## src/rtl/uart_pkg.sv

```systemverilog
// Shared definitions for the UART receiver: FSM state encoding, oversampling
// constants and the default data width.
package uart_pkg;

  typedef enum logic [2:0] {
    IDLE   = 3'd0,
    START  = 3'd1,
    DATA   = 3'd2,
    PARITY = 3'd3,
    STOP   = 3'd4
  } uart_state_e;

  localparam int OVERSAMPLE = 16;
  localparam int MID_TICK   = 7;
  localparam int N_BIT_DEF  = 8;

endpackage

```

## src/rtl/uart_rx_sync.sv

```systemverilog
// Two-flop synchronizer for the asynchronous rx line; resets to the idle
// (high) level so the receiver never sees a false start bit out of reset.
module uart_rx_sync (
  input  logic clk,
  input  logic rst,
  input  logic d_i,
  output logic q_o
);

  logic [1:0] ff_q;

  always_ff @(posedge clk) begin
    if (rst) ff_q <= 2'b11;
    else     ff_q <= {ff_q[0], d_i};
  end

  assign q_o = ff_q[1];

endmodule

```

## src/rtl/uart_rx_core.sv

```systemverilog
// 16x-oversampled UART receiver: mid-bit sampling, LSB-first, stop-bit framing
// check. Define UART_RX_PARITY_EN to add an even-parity bit and parity_err.
module uart_rx_core
  import uart_pkg::*;
#(
  parameter int N_BIT   = N_BIT_DEF,
  parameter int SB_TICK = 16
) (
  input  logic             clk,
  input  logic             rst,
  input  logic             S_tick,
  input  logic             rx,
  output logic [N_BIT-1:0] dout,
  output logic             rx_done_tick,
  output logic             frame_err
`ifdef UART_RX_PARITY_EN
  ,
  output logic             parity_err
`endif
);

  localparam int SW = (SB_TICK > OVERSAMPLE) ? $clog2(SB_TICK) : 4;
  localparam int NW = (N_BIT > 1) ? $clog2(N_BIT) : 1;
  localparam logic [SW-1:0] S_MID  = SW'(MID_TICK);
  localparam logic [SW-1:0] S_BIT  = SW'(OVERSAMPLE - 1);
  localparam logic [SW-1:0] S_STOP = SW'(SB_TICK - 1);
  localparam logic [NW-1:0] N_LAST = NW'(N_BIT - 1);

  logic             rx_s;
  logic [2:0]       state_q, state_d;
  logic [SW-1:0]    s_q, s_d;
  logic [NW-1:0]    n_q, n_d;
  logic [N_BIT-1:0] b_q, b_d;
  logic [N_BIT-1:0] dout_q, dout_d;
  logic             done_q, done_d;
  logic             ferr_q, ferr_d;
  logic             brk_q, brk_d;
  logic             par_q, par_d;
  logic             perr_q, perr_d;

  uart_rx_sync u_sync (
    .clk (clk),
    .rst (rst),
    .d_i (rx),
    .q_o (rx_s)
  );

  always_comb begin
    state_d = state_q;
    s_d     = s_q;
    n_d     = n_q;
    b_d     = b_q;
    dout_d  = dout_q;
    par_d   = par_q;
    brk_d   = brk_q;
    done_d  = 1'b0;
    ferr_d  = 1'b0;
    perr_d  = 1'b0;
    // After a framing error the line must return high before a new start
    // edge is accepted, so a held-low break yields one error, not a stream.
    if (rx_s) brk_d = 1'b0;

    case (state_q)
      IDLE: begin
        if (!rx_s && !brk_q) begin
          state_d = START;
          s_d     = '0;
        end
      end
      START: begin
        if (S_tick) begin
          if (s_q == S_MID) begin
            if (!rx_s) begin
              state_d = DATA;
              s_d     = '0;
              n_d     = '0;
            end else begin
              state_d = IDLE;
            end
          end else begin
            s_d = s_q + 1'b1;
          end
        end
      end
      DATA: begin
        if (S_tick) begin
          if (s_q == S_BIT) begin
            s_d = '0;
            b_d = {rx_s, b_q[N_BIT-1:1]};
            if (n_q == N_LAST) begin
`ifdef UART_RX_PARITY_EN
              state_d = PARITY;
`else
              state_d = STOP;
`endif
            end else begin
              n_d = n_q + 1'b1;
            end
          end else begin
            s_d = s_q + 1'b1;
          end
        end
      end
`ifdef UART_RX_PARITY_EN
      PARITY: begin
        if (S_tick) begin
          if (s_q == S_BIT) begin
            s_d     = '0;
            par_d   = rx_s;
            state_d = STOP;
          end else begin
            s_d = s_q + 1'b1;
          end
        end
      end
`endif
      STOP: begin
        if (S_tick) begin
          if (s_q == S_STOP) begin
            state_d = IDLE;
            dout_d  = b_q;
            ferr_d  = !rx_s;
            brk_d   = !rx_s;
`ifdef UART_RX_PARITY_EN
            perr_d  = par_q ^ (^b_q);
            done_d  = rx_s && !perr_d;
`else
            done_d  = rx_s;
`endif
          end else begin
            s_d = s_q + 1'b1;
          end
        end
      end
      default: state_d = IDLE;
    endcase
  end

  always_ff @(posedge clk) begin
    if (rst) begin
      state_q <= IDLE;
      s_q     <= '0;
      n_q     <= '0;
      b_q     <= '0;
      dout_q  <= '0;
      done_q  <= 1'b0;
      ferr_q  <= 1'b0;
      brk_q   <= 1'b0;
      par_q   <= 1'b0;
      perr_q  <= 1'b0;
    end else begin
      state_q <= state_d;
      s_q     <= s_d;
      n_q     <= n_d;
      b_q     <= b_d;
      dout_q  <= dout_d;
      done_q  <= done_d;
      ferr_q  <= ferr_d;
      brk_q   <= brk_d;
      par_q   <= par_d;
      perr_q  <= perr_d;
    end
  end

  assign dout         = dout_q;
  assign rx_done_tick = done_q;
  assign frame_err    = ferr_q;
`ifdef UART_RX_PARITY_EN
  assign parity_err   = perr_q;
`endif

endmodule

```

## config.mk

```make
export PLATFORM = asap7
export DESIGN_NAME = uart_rx_core
export DESIGN_NICKNAME = d
export VERILOG_FILES = /design/src/rtl/uart_pkg.sv /design/src/rtl/uart_rx_sync.sv /design/src/rtl/uart_rx_core.sv
export SDC_FILE = /design/constraint.sdc
export NUM_CORES = 1
export LEC_CHECK = 0
export BUFFER_PORTS_ARGS = -buffer_cell BUFx3_ASAP7_75t_R
export CAP_MARGIN = 5
export CORE_MARGIN = 1.5
export CORE_UTILIZATION = 53
export CORNER = BC
export DETAILED_ROUTE_END_ITERATION = 8
export GPL_TIMING_DRIVEN = 0
export PLACE_DENSITY = 0.76
export REMOVE_ABC_BUFFERS = 1
export SLEW_MARGIN = 30
export SYNTH_ARGS = -nofsm -noshare
export SYNTH_HDL_FRONTEND = slang
export SYNTH_SLANG_ARGS = --single-unit
```

## constraint.sdc

```tcl
# times in ps, capacitances in fF
create_clock -name clk -period 180 [get_ports clk]
set_input_delay 18 -clock clk [delete_from_list [all_inputs] [get_ports clk]]
set_output_delay 18 -clock clk [all_outputs]
set_load 0.5 [all_outputs]
```

==> flow_results.xml, run 1 <==
<?xml version="1.0" encoding="UTF-8"?>
<metrics>
  <group name="sta">
    <metric name="setup_viol" unit="">9</metric>
    <metric name="final_min_period_over_clock_period" unit="">1.05</metric>
    <metric name="timing.final.ws_setup" unit="ps">-9.75</metric>
    <metric name="setup_repair_after_global_routing_missed_its_margin" unit="">true</metric>
    <metric name="max-slew-margin-rel" unit="">0.542</metric>
    <metric name="totalNegativeSetupSlack" unit="ps">-51.5</metric>
    <metric name="drv_slew" unit="">0</metric>
    <metric name="clock.fmax" unit="GHz">5.27</metric>
    <metric name="worst_clock_skew" unit="ps">2.72</metric>
    <metric name="finalCriticalPeriod" unit="ps">190</metric>
    <metric name="timing_hold_violations_final" unit="">0</metric>
    <metric name="tightest_slew" unit="ps">147</metric>
  </group>
  <group name="setup_path">
    <metric name="timing.rr.end" unit="">state_q[0]$_SDFFE_PP0P_</metric>
    <metric name="timing_worst_setup_path_type" unit="">reg2reg</metric>
    <metric name="crit-reg2reg-launch" unit="">state_q[2]$_SDFFE_PP0P_</metric>
    <metric name="end_kind" unit="">flop</metric>
    <metric name="reg2reg_depth" unit="">6</metric>
    <metric name="cp_num_buf_inv" unit="">1</metric>
    <metric name="crit_path_top_delay_cell" unit="">DFFHQNx2</metric>
    <metric name="timing.critical_path.max_delay_family" unit="">simple AND/OR/NAND/NOR gates</metric>
    <metric name="worst-path-stages" unit="">6</metric>
    <metric name="cp.required" unit="ps">213</metric>
    <metric name="cp_data_arrival_time" unit="ps">222</metric>
    <metric name="crit_path_max_incr_delay" unit="ps">57</metric>
    <metric name="cp-start-kind" unit="">flop</metric>
    <metric name="worst_path_fanout_max" unit="">6</metric>
    <metric name="setup.reg_to_reg.worst_slack" unit="ps">-10</metric>
    <metric name="crit_chain" unit="">BUFx6f, AND2x4, AO221x1, AND3x4, AND5x2, AO21x2</metric>
  </group>
  <group name="logic_synthesis">
    <metric name="synthDominantCellAreaShare" unit="">0.382</metric>
    <metric name="yosys_warnings" unit="">1</metric>
    <metric name="synth_cells" unit="">188</metric>
    <metric name="async_reset_ff_frac" unit="">0</metric>
    <metric name="synth_area_per_cell" unit="um2">0.126</metric>
    <metric name="yosysSeqAreaShare" unit="">0.382</metric>
    <metric name="synthDominantAreaCellType" unit="">DFFHQNx1</metric>
    <metric name="synth.cell_area" unit="um2">23.7</metric>
    <metric name="synth.distinct_cells" unit="">36</metric>
    <metric name="synth.most_common_cell" unit="">INVx1</metric>
    <metric name="ys_top_cells_by_area" unit="">DFFHQNx1 (38%), OA211x2 (8.9%), NAND2x1 (8.1%)</metric>
    <metric name="most_frequent_cells_after_synthesis" unit="">INVx1 (32), DFFHQNx1 (31), NAND2x1 (22)</metric>
    <metric name="ys_ff_latch" unit="">31</metric>
    <metric name="synth_ff_type" unit="">DFFHQNx1</metric>
  </group>
  <group name="hold_path">
    <metric name="hold_class" unit="">in2reg</metric>
    <metric name="timing.hold.worst_endpoint" unit="">u_sync.ff_q[0]$_SDFF_PP1_</metric>
    <metric name="hold_path.startpoint" unit="">rx</metric>
    <metric name="whs_path_depth" unit="">3</metric>
  </group>
  <group name="status">
    <metric name="violations" unit="">negative setup slack</metric>
    <metric name="outcome" unit="">finished with violations</metric>
  </group>
  <group name="pwr">
    <metric name="max-vdd-ir-drop" unit="mV">7.16</metric>
    <metric name="intPower" unit="uW">544</metric>
    <metric name="p_sw" unit="uW">210</metric>
    <metric name="clockPowerShare" unit="">0.331</metric>
    <metric name="power.density_cell_area" unit="nW/um2">25300</metric>
    <metric name="p_leak" unit="uW">0.0228</metric>
    <metric name="p_sw_frac" unit="">0.278</metric>
    <metric name="pwr-share-comb" unit="">0.297</metric>
    <metric name="sequentialPowerShare" unit="">0.372</metric>
  </group>
  <group name="cts">
    <metric name="clk_latency" unit="ps">37</metric>
    <metric name="clk_transition_reported_paths" unit="ps">23</metric>
    <metric name="cts.root.buffer_cell" unit="">BUFx2</metric>
    <metric name="clock_tree_from_tritoncts" unit="">done</metric>
    <metric name="cts.path.max_buffers" unit="">2</metric>
    <metric name="numClockSinks" unit="">31</metric>
    <metric name="cts.htree.levels" unit="">2</metric>
    <metric name="cts_inserted_buffers" unit="">5</metric>
  </group>
  <group name="die">
    <metric name="fp.dieW" unit="um">9.68</metric>
    <metric name="floorplan.io_pins" unit="">14</metric>
    <metric name="initial_core_util" unit="">0.550</metric>
    <metric name="rows" unit="">24</metric>
    <metric name="die_h" unit="um">9.68</metric>
    <metric name="placeableCoreArea" unit="um2">43.0</metric>
    <metric name="die_footprint" unit="um2">93.8</metric>
  </group>
  <group name="flow_run">
    <metric name="drv.max_cap_violation_count" unit="">0</metric>
  </group>
  <group name="placed_design">
    <metric name="dpl_ws" unit="ps">-41.4</metric>
    <metric name="place.port_buffers" unit="">13</metric>
    <metric name="finalWeightedCongestion" unit="">0.475</metric>
    <metric name="dpl.hpwl" unit="um">286</metric>
  </group>
  <group name="grt">
    <metric name="grt_pass1_wl" unit="um">763</metric>
    <metric name="largest_net_degree_at_the_start_of_global_routing" unit="">32</metric>
    <metric name="first_global_vias" unit="">1704</metric>
    <metric name="grt.overflow.total" unit="">0</metric>
    <metric name="grt_use_total" unit="">0.0650</metric>
  </group>
  <group name="routing">
    <metric name="antenna_violation_net_count_after_detailed_routing" unit="">0</metric>
    <metric name="drt_drc" unit="">0</metric>
    <metric name="first_iter_violations" unit="">95</metric>
    <metric name="detail_route.wl_per_cell" unit="um">1.68</metric>
    <metric name="via_count" unit="">1819</metric>
    <metric name="route.final.wire_length" unit="um">453</metric>
    <metric name="first_pass_iters" unit="">3</metric>
    <metric name="viasPerCell" unit="">6.74</metric>
  </group>
  <group name="layout">
    <metric name="flow.area_growth_from_synthesis" unit="%">25.7</metric>
    <metric name="n_antenna_cell" unit="">0</metric>
    <metric name="final_nets" unit="">225</metric>
    <metric name="drive_gt1_frac" unit="">0.482</metric>
  </group>
</metrics>
-- sequential cells by signal, indices dropped and copies added, names as in the netlist --
register / flops
state_q: 3
frame_err: 1
dout: 8
u_sync.ff_q: 2
n_q: 3
rx_done_tick: 1
s_q: 4
b_q: 8
brk_q: 1
-- how the worst max path moves through the flow --
stage / start / end
2_1_floorplan: state_q[2]$_SDFFE_PP0P_ / dout[0]$_SDFFE_PP0P_
3_3_place_gp: state_q[2]$_SDFFE_PP0P_ / dout[2]$_SDFFE_PP0P_
3_5_place_dp: state_q[2]$_SDFFE_PP0P_ / dout[2]$_SDFFE_PP0P_
4_1_cts: state_q[2]$_SDFFE_PP0P_ / state_q[0]$_SDFFE_PP0P_
5_1_grt: state_q[2]$_SDFFE_PP0P_ / state_q[0]$_SDFFE_PP0P_
6_report: state_q[2]$_SDFFE_PP0P_ / state_q[0]$_SDFFE_PP0P_
-- area by class of cell --
cell class                      count  area (um2)
Tap cell                           48        1.40
Multi-Input combinational cell    112        13.0
Clock buffer                        8        1.11
Inverter                           34        1.53
Timing Repair Buffer               37        3.62
Sequential cell                    31        9.13
Fill cell                         195        13.3
-- layout by cell type (no fill, tap or decap), types with 5 or more instances in the layout --
master | netlist | routed
BUFx6f | 3 | 7
DFFHQNx1 | 31 | 25
DFFHQNx2 | 0 | 6
NOR2x1 | 6 | 6
OR3x1 | 8 | 8
AND3x1 | 6 | 6
OA21x2 | 5 | 5
BUFx3 | 4 | 28
INVx1 | 32 | 31
AND2x4 | 1 | 5
AND4x1 | 6 | 5
BUFx2 | 4 | 8
OA211x2 | 18 | 18
NAND2x1 | 22 | 18
-- logic make-up (layout without fill, tap and decap cells) --
logic type	after synthesis	count (layout)	share of synthesized area
DFF	31	31	0.382
buffers and inverters	45	79	0.110
AOI/OAI and AO/OA	37	37	0.189
xor gates and xnor gates	2	2	0.0135
and+or+nand+nor	72	72	0.300
adders and majority gates	1	1	0.00554
-- what timing repair did --
item,4_1_cts,5_1_grt
pin swaps,9,0
setup buffers,19,3
endpoints found under the setup margin,28,23
resized for setup,18,4
hold endpoints to repair,2,0
hold buffers,2,0
-- metrics by stage --
step           hold WS (ps)  power, uW  instances  cell area, um2   util
5_1_grt                1.11        772        270            29.8  0.692
3_5_place_dp           31.2        448        238            25.1  0.584
2_1_floorplan          22.0        431        177            22.6      -
6_report               2.83        754        270            29.8  0.692
4_1_cts                2.55        740        267            29.2  0.679
3_3_place_gp           30.6        445        238            25.1  0.584
-- power by group through the flow --
stage	Sequential [uW]	Combinational, uW	Clock [uW]
final	281	224	249
after global routing	281	230	260
after CTS	280	209	251
after detailed placement	300	148	0
after global placement	300	145	0
after floorplan	298	133	0
-- worst register-to-register path, stage delays in order (launching register included) --
cell	delay, ps
DFFHQNx2	57
BUFx6f	20
AND2x4	14
AO221x1	24
AND3x4	28
AND5x2	30
AO21x2	13
-- metal layers --
layer,vias up,global-route usage,routed length (um)
M2,1006,0.134,164
M4,12,0.0251,34
M3,91,0.136,243
M7,-,0,0
M6,0,0,0
M1,710,-,-
M5,0,0.0190,10
(Power assumes the default switching activity.)
==> inputs of run 2 (changes only) <==
Settings changed: PLACE_DENSITY 0.76 to 0.84.
==> flow_results.xml, run 2 (synthesized netlist as in run 1, its figures left out) <==
<?xml version="1.0" encoding="UTF-8"?>
<metrics>
  <group name="status">
    <metric name="outcome" unit="">finished with violations</metric>
    <metric name="violations" unit="">negative setup slack</metric>
  </group>
  <group name="cts">
    <metric name="cts.htree.levels" unit="">2</metric>
    <metric name="clk_latency" unit="ps">37</metric>
    <metric name="clk_transition_reported_paths" unit="ps">23</metric>
    <metric name="cts_inserted_buffers" unit="">5</metric>
    <metric name="cts.root.buffer_cell" unit="">BUFx2</metric>
    <metric name="cts.path.max_buffers" unit="">2</metric>
    <metric name="numClockSinks" unit="">31</metric>
    <metric name="clock_tree_from_tritoncts" unit="">done</metric>
  </group>
  <group name="flow_run">
    <metric name="drv.max_cap_violation_count" unit="">0</metric>
  </group>
  <group name="layout">
    <metric name="postLayoutCoreUtil" unit="">0.675</metric>
    <metric name="final-seq-area" unit="um2">9.13</metric>
    <metric name="final_nets" unit="">225</metric>
    <metric name="finish.cell_count_without_fillers" unit="">270</metric>
    <metric name="mostFrequentLayoutCell" unit="">INVx1</metric>
    <metric name="n_antenna_cell" unit="">0</metric>
    <metric name="nFillCells" unit="">229</metric>
    <metric name="drive_gt1_frac" unit="">0.473</metric>
    <metric name="multi_input_area" unit="um2">12.5</metric>
    <metric name="most_frequent_cells_in_the_layout" unit="">INVx1 (29), BUFx3 (27), DFFHQNx1 (25), NAND2x1 (21), OA211x2 (18)</metric>
    <metric name="flow.area_growth_from_synthesis" unit="%">22.8</metric>
  </group>
  <group name="routing">
    <metric name="viasPerCell" unit="">6.27</metric>
    <metric name="via_count" unit="">1693</metric>
    <metric name="drt_drc" unit="">0</metric>
    <metric name="first_iter_violations" unit="">33</metric>
    <metric name="route.final.wire_length" unit="um">396</metric>
    <metric name="detail_route.wl_per_cell" unit="um">1.47</metric>
    <metric name="antenna_violation_net_count_after_detailed_routing" unit="">0</metric>
    <metric name="first_pass_iters" unit="">3</metric>
  </group>
  <group name="grt">
    <metric name="grt.overflow.total" unit="">0</metric>
    <metric name="grt_use_total" unit="">0.0547</metric>
    <metric name="first_global_vias" unit="">1490</metric>
    <metric name="grt_pass1_wl" unit="um">646</metric>
    <metric name="largest_net_degree_at_the_start_of_global_routing" unit="">32</metric>
  </group>
  <group name="die">
    <metric name="die_h" unit="um">9.68</metric>
    <metric name="floorplan.io_pins" unit="">14</metric>
    <metric name="rows" unit="">24</metric>
    <metric name="die_footprint" unit="um2">93.8</metric>
    <metric name="placeableCoreArea" unit="um2">43.0</metric>
    <metric name="fp.dieW" unit="um">9.68</metric>
    <metric name="initial_core_util" unit="">0.550</metric>
  </group>
  <group name="hold_path">
    <metric name="hold_class" unit="">in2reg</metric>
  </group>
  <group name="setup_path">
    <metric name="end_kind" unit="">flop</metric>
    <metric name="worst_path_fanout_max" unit="">4</metric>
    <metric name="cp.required" unit="ps">216</metric>
    <metric name="timing_worst_setup_path_type" unit="">reg2reg</metric>
    <metric name="cp-start-kind" unit="">flop</metric>
    <metric name="cp_data_arrival_time" unit="ps">219</metric>
  </group>
  <group name="placed_design">
    <metric name="number_of_cells_after_detailed_placement" unit="">238</metric>
    <metric name="place.port_buffers" unit="">13</metric>
    <metric name="dpl.hpwl" unit="um">251</metric>
    <metric name="finalWeightedCongestion" unit="">0.484</metric>
  </group>
  <group name="sta">
    <metric name="setup_viol" unit="">8</metric>
    <metric name="clock.fmax" unit="GHz">5.46</metric>
    <metric name="timing.final.ws_setup" unit="ps">-2.99</metric>
    <metric name="setup_repair_after_global_routing_missed_its_margin" unit="">true</metric>
    <metric name="final_min_period_over_clock_period" unit="">1.02</metric>
    <metric name="tightest_slew" unit="ps">135</metric>
    <metric name="whs" unit="ps">3.41</metric>
    <metric name="timing_hold_violations_final" unit="">0</metric>
    <metric name="drv_slew" unit="">0</metric>
    <metric name="worst_clock_skew" unit="ps">2.92</metric>
    <metric name="finalCriticalPeriod" unit="ps">183</metric>
    <metric name="max-slew-margin-rel" unit="">0.577</metric>
  </group>
  <group name="pwr">
    <metric name="power.density_cell_area" unit="nW/um2">23800</metric>
    <metric name="p_leak" unit="uW">0.0221</metric>
    <metric name="max-vdd-ir-drop" unit="mV">4.81</metric>
  </group>
</metrics>
[run 2: worst paths after layout]
path | startpoint | to | slack [ps] | cells past startpoint
max | state_q[2]$_SDFFE_PP0P_ | s_q[2]$_SDFFE_PP0P_ | -3 | 7
min | rx | u_sync.ff_q[0]$_SDFF_PP1_ | 3 | 3
max reg2reg | state_q[2]$_SDFFE_PP0P_ | s_q[2]$_SDFFE_PP0P_ | -3 | 7
min reg2reg | u_sync.ff_q[0]$_SDFF_PP1_ | u_sync.ff_q[1]$_SDFF_PP1_ | 31 | 1
[run 2: area by class of cell]
class                      count  share of cell area
clock buffer                   7              0.0246
multi-input combinational    112               0.431
tap                           48              0.0481
timing repair buffer          37               0.126
clock inverter                 1             0.00251
sequential                    31               0.314
inverter                      34              0.0537
[run 2: layer usage]
metal  vias up  track usage  wire length, um
M1         709            -                -
M2         880        0.122              160
M3          92        0.107              194
M4          12       0.0206               34
M5           0       0.0149                6
M6           0            0                0
M7           -            0                0
[run 2: critical path: stages, from the launching register on]
cell and delay [ps]:
DFFHQNx2 49, BUFx6f 16, BUFx3 14, MAJx2 18
INVx2 6, OR3x1 25, OR3x1 22, AO33x2 30
[run 2: timing repair]
item	in CTS	in global routing
hold buffers	1	1
setup buffers	15	7
resized for setup	13	7
hold endpoints to repair	1	2
pin swaps	14	3
setup endpoints to repair	28	25
gates cloned	0	0
[run 2: stage by stage]
| step | instance area (um2) | worst slack, ps | power, uW | TNS (ps) |
|---|---|---|---|---|
| 2_1_floorplan | 22.6 | -25.0 | 431 | -477 |
| 5_1_grt | 29.1 | -5.94 | 713 | -34.0 |
| 4_1_cts | 27.9 | -3.86 | 668 | -10.9 |
| 6_report | 29.1 | -2.99 | 692 | -11.5 |
| 3_5_place_dp | 25.1 | -42.3 | 448 | -825 |
| 3_3_place_gp | 25.1 | -40.9 | 448 | -821 |
[run 2: power by group]
part / total (uW) / internal, uW / leakage [uW] / switching, uW
clock: 183 / 90.9 / 0.000582 / 92.4
sequential: 276 / 270 / 0.00532 / 6.71
combinational: 232 / 127 / 0.0162 / 105
total: 692 / 487 / 0.0221 / 204
